--- src/rtl/cb4_chain_sched_if.sv ---
// cb4_chain_sched_if: request/grant, completion and readback signals of the chain scheduler
interface cb4_chain_sched_if #(parameter int NCH = 4, parameter int WIDTH = 16) ();
  localparam int CW = $clog2(NCH);
  logic [NCH-1:0]   req;
  logic [NCH-1:0]   up;
  logic [CW-1:0]    rd_sel;
  logic [NCH-1:0]   gnt;
  logic             busy;
  logic             done;
  logic [CW-1:0]    done_ch;
  logic             wrap;
  logic [WIDTH-1:0] rd_data;
  modport master (output req, up, rd_sel, input gnt, busy, done, done_ch, wrap, rd_data);
  modport slave  (input req, up, rd_sel, output gnt, busy, done, done_ch, wrap, rd_data);
endinterface

--- src/rtl/cb4_chain_sched.sv ---
// cb4_chain_sched: round-robin sharing of one 4-bit up/down slice across NCH counters, nibble-serial
module cb4_chain_sched #(
  parameter int NCH   = 4,
  parameter int WIDTH = 16
) (
  input logic           clk,
  input logic           rst_n,
  cb4_chain_sched_if.slave bus
);
  localparam int NIB = WIDTH / 4;
  localparam int CW  = $clog2(NCH);
  localparam int KW  = NIB > 1 ? $clog2(NIB) : 1;
  typedef enum logic [1:0] {IDLE, RUN, DONE} state_t;
  state_t           st;
  logic [CW-1:0]    ptr, ch, sel;
  logic             dir, c;
  logic [KW-1:0]    k;
  logic [WIDTH-1:0] acc, acc_nx;
  logic [WIDTH-1:0] cnt [NCH];
  logic [4:0]       sum;
  logic [NCH-1:0]   gnt;
  logic             busy, done, wrap;
  logic [CW-1:0]    done_ch;
  // descending scan so the channel closest after ptr wins
  always_comb begin
    sel = ptr;
    for (int i = NCH - 1; i >= 0; i--)
      if (bus.req[(int'(ptr) + i) % NCH]) sel = CW'((int'(ptr) + i) % NCH);
    sum = {1'b0, acc[k*4 +: 4]} + {1'b0, dir ? 4'h0 : 4'hF} + {4'b0, c};
    acc_nx = acc;
    acc_nx[k*4 +: 4] = sum[3:0];
  end
  always_ff @(posedge clk or negedge rst_n) begin
    if (!rst_n) begin
      st      <= IDLE;
      ptr     <= '0;
      ch      <= '0;
      dir     <= 1'b0;
      c       <= 1'b0;
      k       <= '0;
      acc     <= '0;
      gnt     <= '0;
      busy    <= 1'b0;
      done    <= 1'b0;
      done_ch <= '0;
      wrap    <= 1'b0;
      for (int i = 0; i < NCH; i++) cnt[i] <= '0;
    end else begin
      case (st)
        IDLE: if (|bus.req) begin
          st   <= RUN;
          gnt  <= NCH'(1) << sel;
          busy <= 1'b1;
          ch   <= sel;
          dir  <= bus.up[sel];
          c    <= bus.up[sel];
          acc  <= cnt[sel];
          k    <= '0;
          ptr  <= (sel == CW'(NCH - 1)) ? '0 : sel + 1'b1;
        end
        RUN: begin
          gnt <= '0;
          acc <= acc_nx;
          c   <= sum[4];
          k   <= k + 1'b1;
          if (k == KW'(NIB - 1)) begin
            st      <= DONE;
            cnt[ch] <= acc_nx;
            done    <= 1'b1;
            done_ch <= ch;
            wrap    <= dir ? sum[4] : ~sum[4];
          end
        end
        default: begin
          st   <= IDLE;
          busy <= 1'b0;
          done <= 1'b0;
          wrap <= 1'b0;
        end
      endcase
    end
  end
  assign bus.gnt     = gnt;
  assign bus.busy    = busy;
  assign bus.done    = done;
  assign bus.done_ch = done_ch;
  assign bus.wrap    = wrap;
  assign bus.rd_data = (int'(bus.rd_sel) < NCH) ? cnt[bus.rd_sel] : '0;
endmodule

--- src/flat_wrapper.sv ---
// flat-port wrapper written by rule: the top's interface ports become plain ports
module cb4_chain_sched_flat 
#(
  parameter int NCH   = 4,
  parameter int WIDTH = 16
)
  (clk, rst_n, bus_req, bus_up, bus_rd_sel, bus_gnt, bus_busy, bus_done, bus_done_ch, bus_wrap, bus_rd_data);
  cb4_chain_sched_if #(.NCH(NCH), .WIDTH(WIDTH)) bus_i ();
  input logic clk;
  input logic rst_n;
  input wire logic [$bits(bus_i.req)-1:0] bus_req;
  input wire logic [$bits(bus_i.up)-1:0] bus_up;
  input wire logic [$bits(bus_i.rd_sel)-1:0] bus_rd_sel;
  output wire logic [$bits(bus_i.gnt)-1:0] bus_gnt;
  output wire logic [$bits(bus_i.busy)-1:0] bus_busy;
  output wire logic [$bits(bus_i.done)-1:0] bus_done;
  output wire logic [$bits(bus_i.done_ch)-1:0] bus_done_ch;
  output wire logic [$bits(bus_i.wrap)-1:0] bus_wrap;
  output wire logic [$bits(bus_i.rd_data)-1:0] bus_rd_data;
  assign bus_i.req = bus_req;
  assign bus_i.up = bus_up;
  assign bus_i.rd_sel = bus_rd_sel;
  assign bus_gnt = bus_i.gnt;
  assign bus_busy = bus_i.busy;
  assign bus_done = bus_i.done;
  assign bus_done_ch = bus_i.done_ch;
  assign bus_wrap = bus_i.wrap;
  assign bus_rd_data = bus_i.rd_data;
  cb4_chain_sched #(.NCH(NCH), .WIDTH(WIDTH)) u_core (.clk(clk), .rst_n(rst_n), .bus(bus_i));
endmodule
--- config.mk ---
export PLATFORM = ihp-sg13g2
export DESIGN_NAME = cb4_chain_sched_flat
export DESIGN_NICKNAME = d
export VERILOG_FILES = /design/src/rtl/cb4_chain_sched_if.sv /design/src/rtl/cb4_chain_sched.sv /design/src/flat_wrapper.sv
export SDC_FILE = /design/constraint.sdc
export NUM_CORES = 1
export LEC_CHECK = 0
export BUFFER_PORTS_ARGS = -buffer_cell sg13g2_buf_1
export CORE_UTILIZATION = 50
export CTS_CLUSTER_SIZE = 7
export DETAILED_ROUTE_END_ITERATION = 8
export GPL_TIMING_DRIVEN = 0
export PLACE_DENSITY = 0.72
export SLEW_MARGIN = 20
export SYNTH_ARGS = -nofsm -noshare
export SYNTH_HDL_FRONTEND = slang
export SYNTH_SLANG_ARGS = --single-unit
--- constraint.sdc ---
create_clock -name clk -period 1.6 [get_ports clk]
set_clock_uncertainty 0.15 [all_clocks]
set_input_delay 0.32 -clock clk [delete_from_list [all_inputs] [get_ports clk]]
set_output_delay 0.32 -clock clk [all_outputs]
set_load 0.02 [all_outputs]
--- ihp-sg13g2_excerpts/config.mk ---
# From ihp-sg13g2/config.mk (excerpt)
# The design's config.mk overrides what is set with ?=.
export DONT_USE_CELLS += \
sg13g2_lgcp_1 \
sg13g2_sighold \
sg13g2_slgcp_1 \
sg13g2_dfrbp_2
export MIN_ROUTING_LAYER    ?= Metal2
export MAX_ROUTING_LAYER    ?= Metal5
--- ihp-sg13g2_excerpts/tech.lef ---
# From ihp-sg13g2/lef/sg13g2_tech.lef (excerpt)
LAYER Metal2
  TYPE ROUTING ;
  DIRECTION VERTICAL ;
  PITCH 0.48 ;
  WIDTH 0.20 ;
END Metal2
LAYER Metal3
  TYPE ROUTING ;
  DIRECTION HORIZONTAL ;
  PITCH 0.42 ;
  WIDTH 0.20 ;
END Metal3
LAYER Metal4
  TYPE ROUTING ;
  DIRECTION VERTICAL ;
  PITCH 0.48 ;
  WIDTH 0.20 ;
END Metal4
LAYER Metal5
  TYPE ROUTING ;
  DIRECTION HORIZONTAL ;
  PITCH 0.42 ;
  WIDTH 0.20 ;
END Metal5
# From ihp-sg13g2/lef/sg13g2_stdcell.lef (excerpt)
SITE CoreSite
  CLASS CORE ;
  SIZE 0.48 BY 3.78 ;
END CoreSite
--- ihp-sg13g2_excerpts/setRC.tcl ---
# From ihp-sg13g2/setRC.tcl (excerpt)
# kohm/um and pF/um, for estimates until the routed wires are extracted.
set_layer_rc -layer Metal2 -resistance 2.53519E-03 -capacitance 1.69121E-04
set_layer_rc -layer Metal3 -resistance 1.54329E-03 -capacitance 1.82832E-04
set_layer_rc -layer Metal4 -resistance 6.31424E-04 -capacitance 1.66454E-04
set_layer_rc -layer Metal5 -resistance 6.84051E-04 -capacitance 8.57431E-05
set_wire_rc -signal -resistance 2.07259E-03 -capacitance 1.73072E-04
set_wire_rc -clock -resistance 2.48603E-03 -capacitance 1.44812E-04
--- ihp-sg13g2_excerpts/cells.lib ---
/* Excerpt of the cell library that the flow read, with its values unchanged. Cells: for some kinds
   of gate, the type with the most total area after synthesis (run 1). It also covers part of the
   worst setup path after synthesis (run 1). Some of that path's arcs have their delay table, in
   full. Of an arc's conditions, only those that set its delay on the path are kept. Other cells,
   attributes and tables are omitted. */
/* ihp-sg13g2/lib/sg13g2_stdcell_typ_1p20V_25C.lib */
library (sg13g2_stdcell_typ_1p20V_25C) {
  delay_model : table_lookup;
  capacitive_load_unit (1,pf);
  leakage_power_unit : "1pW";
  time_unit : "1ns";
  voltage_unit : "1V";
  nom_temperature : 25;
  nom_voltage : 1.2;
  operating_conditions (sg13g2_stdcell_typ_1p20V_25C) {
    process : 1;
    temperature : 25;
    voltage : 1.2;
  }
  lu_table_template (TIMING_DELAY_7x7ds1) {
    variable_1 : input_net_transition;
    variable_2 : total_output_net_capacitance;
  }
  cell (sg13g2_a21oi_1) {
    area : 9.072;
    cell_leakage_power : 114.477;
    pin (Y) {
      direction : "output";
      function : "!((A1*A2)+B1)";
    }
    pin (A1) {
      direction : "input";
      capacitance : 0.00301392;
    }
    pin (A2) {
      direction : "input";
      capacitance : 0.00304949;
    }
    pin (B1) {
      direction : "input";
      capacitance : 0.00287829;
    }
  }
  cell (sg13g2_buf_1) {
    area : 7.2576;
    pin (X) {
      direction : "output";
      function : "A";
      timing () {
        related_pin : "A";
        timing_sense : positive_unate;
        timing_type : combinational;
        cell_rise (TIMING_DELAY_7x7ds1) {
          index_1 ("0.0186, 0.0966, 0.174, 0.3294, 0.6408, 1.263, 2.5074");
          index_2 ("0.001, 0.0234, 0.039, 0.0648, 0.108, 0.18, 0.3");
          values ( \
            "0.0497009, 0.115315, 0.158891, 0.230819, 0.350969, 0.551218, 0.884669", \
            "0.0829743, 0.149228, 0.192875, 0.26469, 0.385024, 0.585176, 0.91895", \
            "0.103788, 0.170779, 0.214343, 0.286279, 0.406452, 0.606907, 0.940268", \
            "0.132908, 0.202704, 0.246186, 0.317797, 0.437829, 0.63809, 0.971759", \
            "0.172056, 0.249008, 0.292117, 0.363637, 0.483223, 0.683356, 1.01661", \
            "0.224761, 0.315172, 0.358203, 0.429152, 0.5489, 0.747993, 1.08054", \
            "0.295565, 0.406667, 0.45348, 0.525325, 0.64542, 0.845755, 1.1786" \
          );
        }
      }
    }
    pin (A) {
      direction : "input";
      capacitance : 0.00226339;
    }
  }
  cell (sg13g2_dfrbpq_1) {
    area : 48.9888;
    cell_leakage_power : 510.516;
    pin (Q) {
      direction : "output";
      function : "IQ";
    }
    pin (CLK) {
      direction : "input";
      capacitance : 0.00276968;
    }
    pin (D) {
      direction : "input";
      capacitance : 0.00141962;
    }
    pin (RESET_B) {
      direction : "input";
      capacitance : 0.00508666;
    }
    ff (IQ,IQN) {
      clear : "RESET_B'";
      clocked_on : "CLK";
      next_state : "D";
    }
  }
  cell (sg13g2_mux4_1) {
    area : 38.1024;
    cell_leakage_power : 464.975;
    pin (X) {
      direction : "output";
      function : "(A0*(!S0*!S1))+(A1*(S0*!S1))+(A2*(!S0*S1))+(A3*(S0*S1))";
      timing () {
        related_pin : "S0";
        timing_sense : negative_unate;
        timing_type : combinational;
        when : "(A2 * !A3 * S1)";
        cell_fall (TIMING_DELAY_7x7ds1) {
          index_1 ("0.0186, 0.0966, 0.174, 0.3294, 0.6408, 1.263, 2.5074");
          index_2 ("0.001, 0.0234, 0.039, 0.0648, 0.108, 0.18, 0.3");
          values ( \
            "0.194835, 0.275779, 0.316005, 0.376246, 0.473544, 0.633285, 0.898353", \
            "0.234428, 0.315231, 0.355565, 0.416041, 0.513167, 0.672991, 0.938279", \
            "0.259685, 0.3404, 0.380296, 0.440952, 0.538142, 0.697789, 0.963171", \
            "0.296848, 0.377372, 0.417106, 0.477745, 0.574825, 0.734406, 0.999884", \
            "0.352369, 0.433161, 0.472763, 0.533236, 0.630368, 0.789764, 1.05485", \
            "0.432988, 0.514317, 0.554269, 0.61458, 0.711835, 0.871289, 1.13639", \
            "0.545097, 0.628162, 0.66899, 0.729649, 0.827378, 0.987331, 1.25271" \
          );
        }
      }
    }
    pin (A0) {
      direction : "input";
      capacitance : 0.0027824;
    }
    pin (A1) {
      direction : "input";
      capacitance : 0.00275974;
    }
    pin (A2) {
      direction : "input";
      capacitance : 0.00278105;
    }
    pin (A3) {
      direction : "input";
      capacitance : 0.00284281;
    }
    pin (S0) {
      direction : "input";
      capacitance : 0.00824878;
    }
    pin (S1) {
      direction : "input";
      capacitance : 0.00501805;
    }
  }
  cell (sg13g2_nor2_1) {
    area : 7.2576;
    cell_leakage_power : 82.9235;
    pin (Y) {
      direction : "output";
      function : "!(A+B)";
    }
    pin (A) {
      direction : "input";
      capacitance : 0.00304068;
    }
    pin (B) {
      direction : "input";
      capacitance : 0.00291906;
    }
  }
  cell (sg13g2_o21ai_1) {
    area : 9.072;
    cell_leakage_power : 126.64;
    pin (Y) {
      direction : "output";
      function : "!((A1+A2)*B1)";
    }
    pin (A1) {
      direction : "input";
      capacitance : 0.00337155;
    }
    pin (A2) {
      direction : "input";
      capacitance : 0.0033406;
    }
    pin (B1) {
      direction : "input";
      capacitance : 0.00320963;
    }
  }
}
# Use of the excerpt's cells after synthesis (run 1)
# synth_cell_usage
cell	count	area_um2
dfrbpq_1	99	4849.9
mux4_1	26	990.7
a21oi_1	68	616.9
nor2_1	73	529.8
o21ai_1	43	390.1
buf_1	22	159.7
other types (30)	210	2255.1
total	541	9792.1

# Worst setup path after synthesis (run 1), arc by arc
# Ideal clock, no wire load.
# synth_launch
path_type	input to output
port_arrival_ns	0.3200
# synth_arcs
cell	pins	edge_in_out	input_slew_ns	fanout	output_load_pF	arc_delay_ns
buf_1	A->X	rise->rise	0.0000	7	0.0613	0.2129
buf_1	A->X	rise->rise	0.2566	10	0.0983	0.3962
mux4_1	S0->X	rise->fall	0.4064	1	0.0200	0.3789
# synth_capture
t_arrival_ns	1.3080
t_required_ns	1.1300
slack_ns	-0.1780

==> results of run 1 <==
[report_power, final]
| part | total, mW | switching, mW | internal [mW] |
|---|---|---|---|
| Clock | 2.30 | 0.777 | 1.52 |
| Sequential | 5.60 | 0.614 | 4.99 |
| Combinational | 5.10 | 2.70 | 2.41 |
| Total | 13.0 | 4.09 | 8.92 |
[metrics by stage]
| step | TNS, ps | total power [mW] | area [sq um] |
|---|---|---|---|
| CTS | 0 | 12.4 | 11800 |
| global route | -2700 | 13.6 | 12300 |
| finish | -352 | 13.0 | 12300 |
| floorplan | 0 | 8.36 | 9800 |
| detailed placement | -37950 | 9.69 | 10400 |
| global placement | -150600 | 9.43 | 10000 |
[critical path: stages, from the launching register on]
cell and delay [ps]:
sg13g2_dfrbpq_2 200, sg13g2_nor2b_2 40, sg13g2_o21ai_1 90, sg13g2_o21ai_1 130, sg13g2_buf_2 120, sg13g2_nor2_2 140
sg13g2_buf_8 120, sg13g2_buf_16 80, sg13g2_mux4_1 260, sg13g2_a221oi_1 140, sg13g2_inv_1 50
[area by class of cell]
cell class | instances | area share, %
plain buffers | 39 | 4.32
clock inverters | 13 | 0.577
repair buffers | 124 | 11.4
flip-flops and latches | 99 | 39.7
clock buffers | 17 | 6.11
inverters | 19 | 0.903
multi-input cells | 377 | 37.0
[metal layers]
| layer | GRT usage [%] | vias to the layer above | wire [um] |
|---|---|---|---|
| Metal5 | 0.127 | - | 75 |
| Metal3 | 15.2 | 274 | 9960 |
| Metal2 | 27.7 | 2399 | 12500 |
| Metal4 | 0.885 | 6 | 1980 |
| Metal1 | - | 2278 | - |
[sequential cells by signal, indices dropped and copies added, names as in the netlist]
register	cells
u_core.bus.done	1
u_core.cnt	64
u_core.bus.done_ch	2
u_core.ptr	2
u_core.st	2
u_core.ch	2
u_core.bus.gnt	4
u_core.bus.busy	1
u_core.c	1
u_core.acc	16
u_core.k	2
u_core.bus.wrap	1
u_core.dir	1
[cells in the final DEF, fill, tap and decap left out, types with 8 or more instances in the layout]
cell | netlist | final
sg13g2_o21ai_1 | 43 | 43
sg13g2_a21oi_1 | 68 | 57
sg13g2_nand2_1 | 42 | 41
sg13g2_dfrbpq_1 | 99 | 92
sg13g2_buf_1 | 22 | 92
sg13g2_a21oi_2 | 0 | 11
sg13g2_and2_1 | 10 | 8
sg13g2_nor2_2 | 6 | 11
sg13g2_buf_4 | 1 | 11
sg13g2_inv_1 | 18 | 30
sg13g2_mux4_1 | 26 | 26
sg13g2_buf_2 | 21 | 28
sg13g2_buf_8 | 1 | 29
sg13g2_nand2b_1 | 11 | 11
sg13g2_mux2_1 | 19 | 19
sg13g2_xnor2_1 | 10 | 10
sg13g2_nor2_1 | 73 | 68
sg13g2_buf_16 | 1 | 20
sg13g2_a221oi_1 | 11 | 11
[logic make-up after synthesis]
family | Yosys count | share of synthesized area [%]
compound gates | 134 | 13.4
buf+inv | 65 | 5.54
flops | 99 | 49.5
xor+xnor | 15 | 2.22
mux | 46 | 13.8
simple gates | 182 | 15.5
[final timing paths]
path	depth (start not counted)	slack [ps]	startpoint	to
worst max-delay path	10	-40	u_core.ptr[0]	u_core.acc[8]
worst min-delay path	2	130	u_core.bus.gnt[0]	u_core.bus.gnt[0]
worst max register to register	10	-40	u_core.ptr[0]	u_core.acc[8]
worst min register to register	2	130	u_core.bus.gnt[0]	u_core.bus.gnt[0]
max in group asynchronous	5	330	rst_n	u_core.cnt[5]
min in group asynchronous	2	280	rst_n	u_core.k[1]
[timing repair]
item,in CTS,in global routing
setup endpoints to repair,97,77
setup buffers,26,18
gates resized for setup,79,53
pin swaps,17,40
==> results.sh, run 1 <==
export IMPL_run_status="finished, violations left"
export IMPL_violated_checks="max-fanout violations, negative setup slack"
export IMPL_finish_cell_count_without_fillers=688
export IMPL_count_of_unresolved_drc_violations_after_routing=0
export IMPL_setup_ws_ps=-42.3
export IMPL_rows=36
export IMPL_static_leakage_nw=533
export IMPL_dp_hpwl_um=17100
export IMPL_multi_input_comb_area_sq_um=4540
export IMPL_final_fill_count=868
export IMPL_synth_commonest_cells="sg13g2_dfrbpq_1, sg13g2_nor2_1, sg13g2_a21oi_1, sg13g2_o21ai_1, sg13g2_nand2_1"
export IMPL_cts_hold_repair_buffers=0
export IMPL_power_per_cell_area_nw_per_um2=1060
export IMPL_top_ff_cell_synth="sg13g2_dfrbpq_1"
export IMPL_synthesis_instances=541
export IMPL_layout_worst_path_cycle_share_pct=103
export IMPL_worst_case_clock_buffer_depth=2
export IMPL_cp_start_kind="flop"
export IMPL_ant_nets=0
export IMPL_timing_critical_path_arrival_ps=1680
export IMPL_post_place_ws_ps=-689
export IMPL_syn_mean_instance_area_sq_um=18.1
export IMPL_critPathRequiredTime_ps=1640
export IMPL_grt_first_pass_wirelength_um=35800
export IMPL_crit_type="flop to flop"
export IMPL_dieWidth_um=175
export IMPL_cts_tree="done"
export IMPL_timing_worst_slew_pin_value_ps=318
export IMPL_final_util_pct=64.5
export IMPL_drive_gt1_share_pct=19.6
export IMPL_syn_num_nets=553
export IMPL_drt_iter0_markers=450
export IMPL_fin_hold_ws_ps=129
export IMPL_vertical_extent_of_the_die_um=175
export IMPL_port_buffer_count=34
export IMPL_max_cap_violations=0
export IMPL_post_synth_num_cell_types=36
export IMPL_grt_setup_unrepaired="yes"
export IMPL_ioPinCount=37
export IMPL_clock_h_tree_levels=4
export IMPL_tap_cell_count=0
export IMPL_ys_ff_latch=99
export IMPL_global_route_usage_total_pct=10.6
export IMPL_worstSkewPairLatency_ps=300
export IMPL_total_congestion_overflow=0
export IMPL_hold_violations=0
export IMPL_routed_via_density=7.20
export IMPL_setup_violations_final=13
export IMPL_die_area_sq_um=30600
export IMPL_tritoncts_num_sinks=99
export IMPL_synth_area_leader_cell="sg13g2_dfrbpq_1"
export IMPL_root_buffer_selected_by_cts="sg13g2_buf_8"
export IMPL_yosys_top_cells_area="sg13g2_dfrbpq_1, sg13g2_mux4_1, sg13g2_a21oi_1"
export IMPL_core_area_sq_um=19000
export IMPL_detail_route_wl_per_cell_um=35.6
export IMPL_yosys_warnings=1
export IMPL_drv_slew=0
export IMPL_initial_core_util_pct=51.5
export IMPL_critical_path_peak_fanout=8
export IMPL_placed_cells=621
export IMPL_num_antenna_cells=0
export IMPL_syn2layout_area_growth_pct=25.1
export IMPL_fmax_mhz=609
export IMPL_final_min_clock_period_ps=1640
export IMPL_totalWireLength_um=24500
export IMPL_drv_fanout=1
export IMPL_critPathCaptureType="flop"
export IMPL_final_nets=689
export IMPL_cts_buffers_inserted=17
export IMPL_ir_drop_uv=12200
export IMPL_gp_routability_congestion=0.481
export IMPL_detailroute_via_count=4957
export IMPL_grt_antenna_before_repair=0
export IMPL_top_count_cell_post_synth="sg13g2_dfrbpq_1"
export IMPL_grt_pass1_vias=4842
export IMPL_clk_pin_slew_worst_paths_ps=30
export IMPL_grt_start_max_net_pins=17
export IMPL_synth_area_sq_um=9790
export IMPL_synth_sequential_area_ratio_pct=49.5
export IMPL_layout_area_seq_sq_um=4860
export IMPL_yosys_area_top_type_share_pct=49.5
export IMPL_slew_headroom_pct=87.3
export IMPL_detail_route_first_pass_iterations=4
export IMPL_worstHoldPathType="flop to flop"
Note: power is estimated with default switching activity, not from simulation.
==> run 2: changes to the inputs <==
--- a/config.mk
+++ b/config.mk
@@ -6,6 +6,7 @@
 export NUM_CORES = 1
 export LEC_CHECK = 0
 export BUFFER_PORTS_ARGS = -buffer_cell sg13g2_buf_1
+export CORE_ASPECT_RATIO = 1.1
 export CORE_UTILIZATION = 50
 export CTS_CLUSTER_SIZE = 7
 export DETAILED_ROUTE_END_ITERATION = 8
==> results.sh, run 2 (same netlist as run 1, synthesis figures left out) <==
export IMPL_metal2_wl_um=12400
export IMPL_ir_drop_uv=10900
export IMPL_gp_routability_congestion=0.454
export IMPL_violated_checks="max-fanout violations, negative setup slack"
export IMPL_die_area_sq_um=30600
export IMPL_dp_hpwl_um=16900
export IMPL_detailroute_via_count=5000
export IMPL_detail_route_wl_per_cell_um=34.6
export IMPL_drt_iter0_markers=497
export IMPL_metal4_wirelength_um=1880
export IMPL_largest_register_by_flop_count="u_core.cnt"
export IMPL_placed_cells=619
export IMPL_fin_hold_ws_ps=140
export IMPL_slew_headroom_pct=89.4
export IMPL_setup_ws_ps=-71.4
export IMPL_timing_critical_path_arrival_ps=1700
export IMPL_metal3RoutedLength_um=9870
export IMPL_dieWidth_um=168
export IMPL_max_cap_violations=0
export IMPL_ant_nets=0
export IMPL_layout_common_cells="sg13g2_buf_1, sg13g2_dfrbpq_1, sg13g2_nor2_1, sg13g2_a21oi_1, sg13g2_o21ai_1"
export IMPL_static_leakage_nw=532
export IMPL_critPathRequiredTime_ps=1630
export IMPL_drive_gt1_share_pct=18.1
export IMPL_routed_via_density=7.14
export IMPL_core_area_sq_um=19100
export IMPL_detailed_place_area_sq_um=10400
export IMPL_final_min_clock_period_ps=1670
export IMPL_drv_slew=0
export IMPL_vertical_extent_of_the_die_um=182
export IMPL_num_antenna_cells=0
export IMPL_most_frequent_standard_cell_in_the_layout_excluding_fill_and_tap_cells="sg13g2_buf_1"
export IMPL_total_congestion_overflow=0
export IMPL_cts_hold_repair_buffers=0
export IMPL_stdcell_area_sq_um=12200
export IMPL_tritoncts_num_sinks=99
export IMPL_rows=38
export IMPL_tap_cell_count=0
export IMPL_grt_pass1_vias=4673
export IMPL_count_of_unresolved_drc_violations_after_routing=0
export IMPL_worst_r2r_startpoint="u_core.k[1]"
export IMPL_worstHoldPathType="flop to flop"
export IMPL_run_status="finished, violations left"
export IMPL_initial_core_util_pct=51.3
export IMPL_global_route_usage_total_pct=10.6
export IMPL_layout_worst_path_cycle_share_pct=104
export IMPL_detail_route_first_pass_iterations=5
export IMPL_post_place_ws_ps=-669
export IMPL_final_util_pct=63.9
export IMPL_ioPinCount=37
export IMPL_power_per_cell_area_nw_per_um2=1060
export IMPL_syn2layout_area_growth_pct=24.7
export IMPL_largest_registers="u_core.cnt x64, u_core.acc x16, u_core.bus.gnt x4"
export IMPL_setup_violations_final=17
export IMPL_largest_reg_flops=64
export IMPL_grt_start_max_net_pins=17
export IMPL_clock_h_tree_levels=4
export IMPL_grt_antenna_before_repair=0
export IMPL_hold_violations=0
export IMPL_totalWireLength_um=24200
export IMPL_root_buffer_selected_by_cts="sg13g2_buf_8"
export IMPL_critical_path_peak_fanout=4
export IMPL_drv_fanout=1
export IMPL_grt_first_pass_wirelength_um=35500
export IMPL_crit_type="flop to flop"
export IMPL_cts_tree="done"
export IMPL_port_buffer_count=34
export IMPL_grt_setup_unrepaired="yes"
export IMPL_final_nets=701
export IMPL_worstSkewPairLatency_ps=300
export IMPL_min_from="u_core.bus.gnt[0]"
export IMPL_cp_startpoint="u_core.k[1]"
export IMPL_clk_pin_slew_worst_paths_ps=30
export IMPL_fmax_mhz=598
export IMPL_timing_worst_slew_pin_value_ps=266
export IMPL_cts_buffers_inserted=17
export IMPL_cp_start_kind="flop"
export IMPL_finish_cell_count_without_fillers=700
export IMPL_critPathCaptureType="flop"
export IMPL_worst_case_clock_buffer_depth=2
run 2: cell count changes in the layout (fill, tap and decap cells not counted), sizes merged:
cell,delta
buf,+12
run 2: critical path, cell delays in order (launching register included):
cell	delay, ps
sg13g2_dfrbpq_2	190
sg13g2_buf_8	70
sg13g2_buf_1	120
sg13g2_mux4_1	210
sg13g2_nor4_2	220
sg13g2_nor2_2	120
sg13g2_nor2_2	90
sg13g2_xnor2_1	170
sg13g2_buf_2	160
sg13g2_o21ai_1	70
run 2: layout make-up:
class | count | area (sq um)
Fill cell | 895 | 6890
Sequential cell | 99 | 4860
Multi-Input combinational cell | 377 | 4520
Timing Repair Buffer | 135 | 1370
Clock buffer | 17 | 749
Buffer | 40 | 532
Inverter | 19 | 114
Clock inverter | 13 | 70.8
run 2: stage by stage:
stage / total power [mW] / setup TNS (ps)
after floorplan: 8.36 / 0
after global placement: 9.41 / -153410
after detailed placement: 9.68 / -42080
after CTS: 12.4 / 0
after global routing: 13.5 / -2490
final: 12.9 / -615
run 2: path summary, 6_finish.rpt:
kind                                     end  slack (ps)  depth (start not counted)
max in group asynchronous       u_core.ch[0]         240                          5
min in group asynchronous     u_core.cnt[52]         400                          3
setup reg to reg               u_core.cnt[7]         -70                          9
hold reg to reg            u_core.bus.gnt[0]         140                          2
setup / recovery               u_core.cnt[7]         -70                          9
hold / removal             u_core.bus.gnt[0]         140                          2
run 2: power by group:
| group | internal (mW) | total, mW | switching (mW) |
|---|---|---|---|
| Clock | 1.52 | 2.31 | 0.786 |
| Combinational | 2.38 | 5.08 | 2.70 |
| Sequential | 4.98 | 5.55 | 0.568 |
| Total | 8.88 | 12.9 | 4.05 |
run 2: metal layers:
| layer | track usage (%) | part of all wire, % |
|---|---|---|
| Metal4 | 0.620 | 7.7 |
| Metal5 | 0 | 0.19 |
| Metal3 | 15.1 | 41 |
| Metal2 | 28.1 | 51 |
run 2: what timing repair did:
action,in CTS,in global routing
setup endpoints to repair,96,88
gates cloned,0,0
pin swaps,15,35
setup buffers,36,21
resized for setup,83,33
==> run 3: changes to the inputs <==
--- a/config.mk
+++ b/config.mk
@@ -12,6 +12,7 @@
 export DETAILED_ROUTE_END_ITERATION = 8
 export GPL_TIMING_DRIVEN = 0
 export PLACE_DENSITY = 0.72
+export SETUP_SLACK_MARGIN = 0.02
 export SLEW_MARGIN = 20
 export SYNTH_ARGS = -nofsm -noshare
 export SYNTH_HDL_FRONTEND = slang
==> constraint.sdc (replaced) <==
create_clock -name clk -period 1.4 [get_ports clk]
set_clock_uncertainty 0.15 [all_clocks]
set_input_delay 0.28 -clock clk [delete_from_list [all_inputs] [get_ports clk]]
set_output_delay 0.28 -clock clk [all_outputs]
set_load 0.02 [all_outputs]
==> results.sh, run 3 (same netlist as run 1, synthesis figures left out) <==
export IMPL_totalNegativeSetupSlack_ps=-18220
export IMPL_num_antenna_cells=0
export IMPL_violated_checks="max-fanout violations, negative setup slack"
export IMPL_critical_path_peak_fanout=7
export IMPL_tritoncts_num_sinks=99
export IMPL_routed_via_density=7.82
export IMPL_critPathRequiredTime_ps=1420
export IMPL_dp_hpwl_um=16600
export IMPL_grt_start_max_net_pins=17
export IMPL_hold_violations=0
export IMPL_layout_common_cells="sg13g2_buf_1, sg13g2_dfrbpq_1, sg13g2_nor2_2, sg13g2_a21oi_2, sg13g2_buf_8"
export IMPL_detail_route_first_pass_iterations=5
export IMPL_dieWidth_um=168
export IMPL_setup_ws_ps=-360
export IMPL_delay_of_the_slowest_cell_on_the_worst_path_ps=240
export IMPL_die_area_sq_um=30600
export IMPL_clock_h_tree_levels=4
export IMPL_gp_routability_congestion=0.467
export IMPL_syn2layout_area_growth_pct=46.1
export IMPL_max_cap_violations=0
export IMPL_count_of_unresolved_drc_violations_after_routing=0
export IMPL_most_frequent_standard_cell_in_the_layout_excluding_fill_and_tap_cells="sg13g2_buf_1"
export IMPL_detailed_place_area_sq_um=10400
export IMPL_worstHoldPathType="flop to flop"
export IMPL_detail_route_wl_per_cell_um=43.2
export IMPL_totalWireLength_um=32600
export IMPL_total_congestion_overflow=0
export IMPL_cts_buffers_inserted=17
export IMPL_drv_slew=0
export IMPL_rows=38
export IMPL_timing_worst_slew_pin_value_ps=366
export IMPL_layout_worst_path_cycle_share_pct=126
export IMPL_run_status="finished, violations left"
export IMPL_worst_case_clock_buffer_depth=2
export IMPL_critPathSlowestCell="sg13g2_o21ai_1"
export IMPL_setup_violations_final=88
export IMPL_largest_register_by_flop_count="u_core.cnt"
export IMPL_slew_headroom_pct=85.4
export IMPL_fin_hold_ws_ps=134
export IMPL_detailroute_via_count=5912
export IMPL_final_min_clock_period_ps=1760
export IMPL_post_layout_power_mw=17.4
export IMPL_drive_gt1_share_pct=36.5
export IMPL_global_route_usage_total_pct=12.2
export IMPL_root_buffer_selected_by_cts="sg13g2_buf_8"
export IMPL_drt_iter0_markers=712
export IMPL_cp_start_kind="flop"
export IMPL_ant_nets=0
export IMPL_stdcell_area_sq_um=14300
export IMPL_cts_tree="done"
export IMPL_final_nets=757
export IMPL_cts_hold_repair_buffers=0
export IMPL_grt_pass1_vias=5277
export IMPL_clk_pin_slew_worst_paths_ps=30
export IMPL_grt_first_pass_wirelength_um=40900
export IMPL_drv_fanout=1
export IMPL_worstSkewPairLatency_ps=310
export IMPL_crit_type="flop to flop"
export IMPL_power_per_cell_area_nw_per_um2=1210
export IMPL_timing_critical_path_arrival_ps=1780
export IMPL_largest_reg_flops=64
export IMPL_initial_core_util_pct=51.3
export IMPL_port_buffer_count=34
export IMPL_tap_cell_count=0
export IMPL_vertical_extent_of_the_die_um=182
export IMPL_grt_setup_unrepaired="yes"
export IMPL_core_area_sq_um=19100
export IMPL_static_leakage_nw=480
export IMPL_critPathCaptureType="flop"
export IMPL_worst_path_cell_trace="nand2b_1 -> o21ai_1 -> buf_2 -> or2_1 -> buf_8 -> buf_16 -> nand2_2 -> a221oi_1 -> or3_1"
export IMPL_reg2reg_slack_ps=-360
export IMPL_largest_registers="u_core.cnt x64, u_core.acc x16, u_core.bus.gnt x4"
export IMPL_ir_drop_uv=11100
export IMPL_ioPinCount=37
export IMPL_fmax_mhz=568
export IMPL_grt_antenna_before_repair=0
-- run 3: per-layer routing --
layer   vias up  part of all wire [%]  routed length (um)  GRT usage (%)
Metal2     2877                    46               15000           32.0
Metal3      588                    38               12300           16.6
Metal4       18                    16                5200           2.01
Metal5        -                  0.35                 113              0
Metal1     2429                     -                   -              -
-- run 3: power breakdown --
group | switching, mW | total [mW] | internal [mW]
Sequential | 0.851 | 6.55 | 5.70
Combinational | 4.14 | 8.12 | 3.98
Clock | 0.945 | 2.69 | 1.74
-- run 3: cell type report --
cell class	count	area, sq um
clock inverter	13	70.8
inverter	19	129
sequential	99	4860
timing repair buffer	192	2760
buffer	39	793
fill	631	4800
clock buffer	17	749
multi-input combinational	377	4950
-- run 3: path summary, 6_finish.rpt --
kind | start | end | cells after the start
hold reg to reg | u_core.bus.gnt[0] | u_core.bus.gnt[0] | 2
setup / recovery | u_core.ptr[0] | u_core.acc[11] | 9
max in group asynchronous | rst_n | u_core.cnt[21] | 4
setup reg to reg | u_core.ptr[0] | u_core.acc[11] | 9
min in group asynchronous | rst_n | u_core.cnt[52] | 2
hold / removal | u_core.bus.gnt[0] | u_core.bus.gnt[0] | 2
-- run 3: timing repair --
| item | 4_1_cts | 5_1_grt |
|---|---|---|
| resized for setup | 237 | 81 |
| setup buffers | 96 | 33 |
| pin swaps | 67 | 55 |
| setup endpoints to repair | 106 | 98 |
| hold endpoints to repair | 0 | 0 |
-- run 3: critical path: cells and delay by family, from the launching register on --
family,cells,cell delay (ps)
buffers and inverters,3,340
flip-flops,1,190
AND/OR/NAND/NOR,4,450
AO/OA/AOI/OAI,2,480
-- run 3: stage by stage --
| stage | instances | setup WS [ps] | util [%] |
|---|---|---|---|
| floorplan | 541 | -68.1 | - |
| global placement | 575 | -1570 | 52.9 |
| detailed placement | 619 | -886 | 54.6 |
| CTS | 738 | -133 | 70.5 |
| global route | 756 | -432 | 74.9 |
| finish | 756 | -360 | 74.9 |
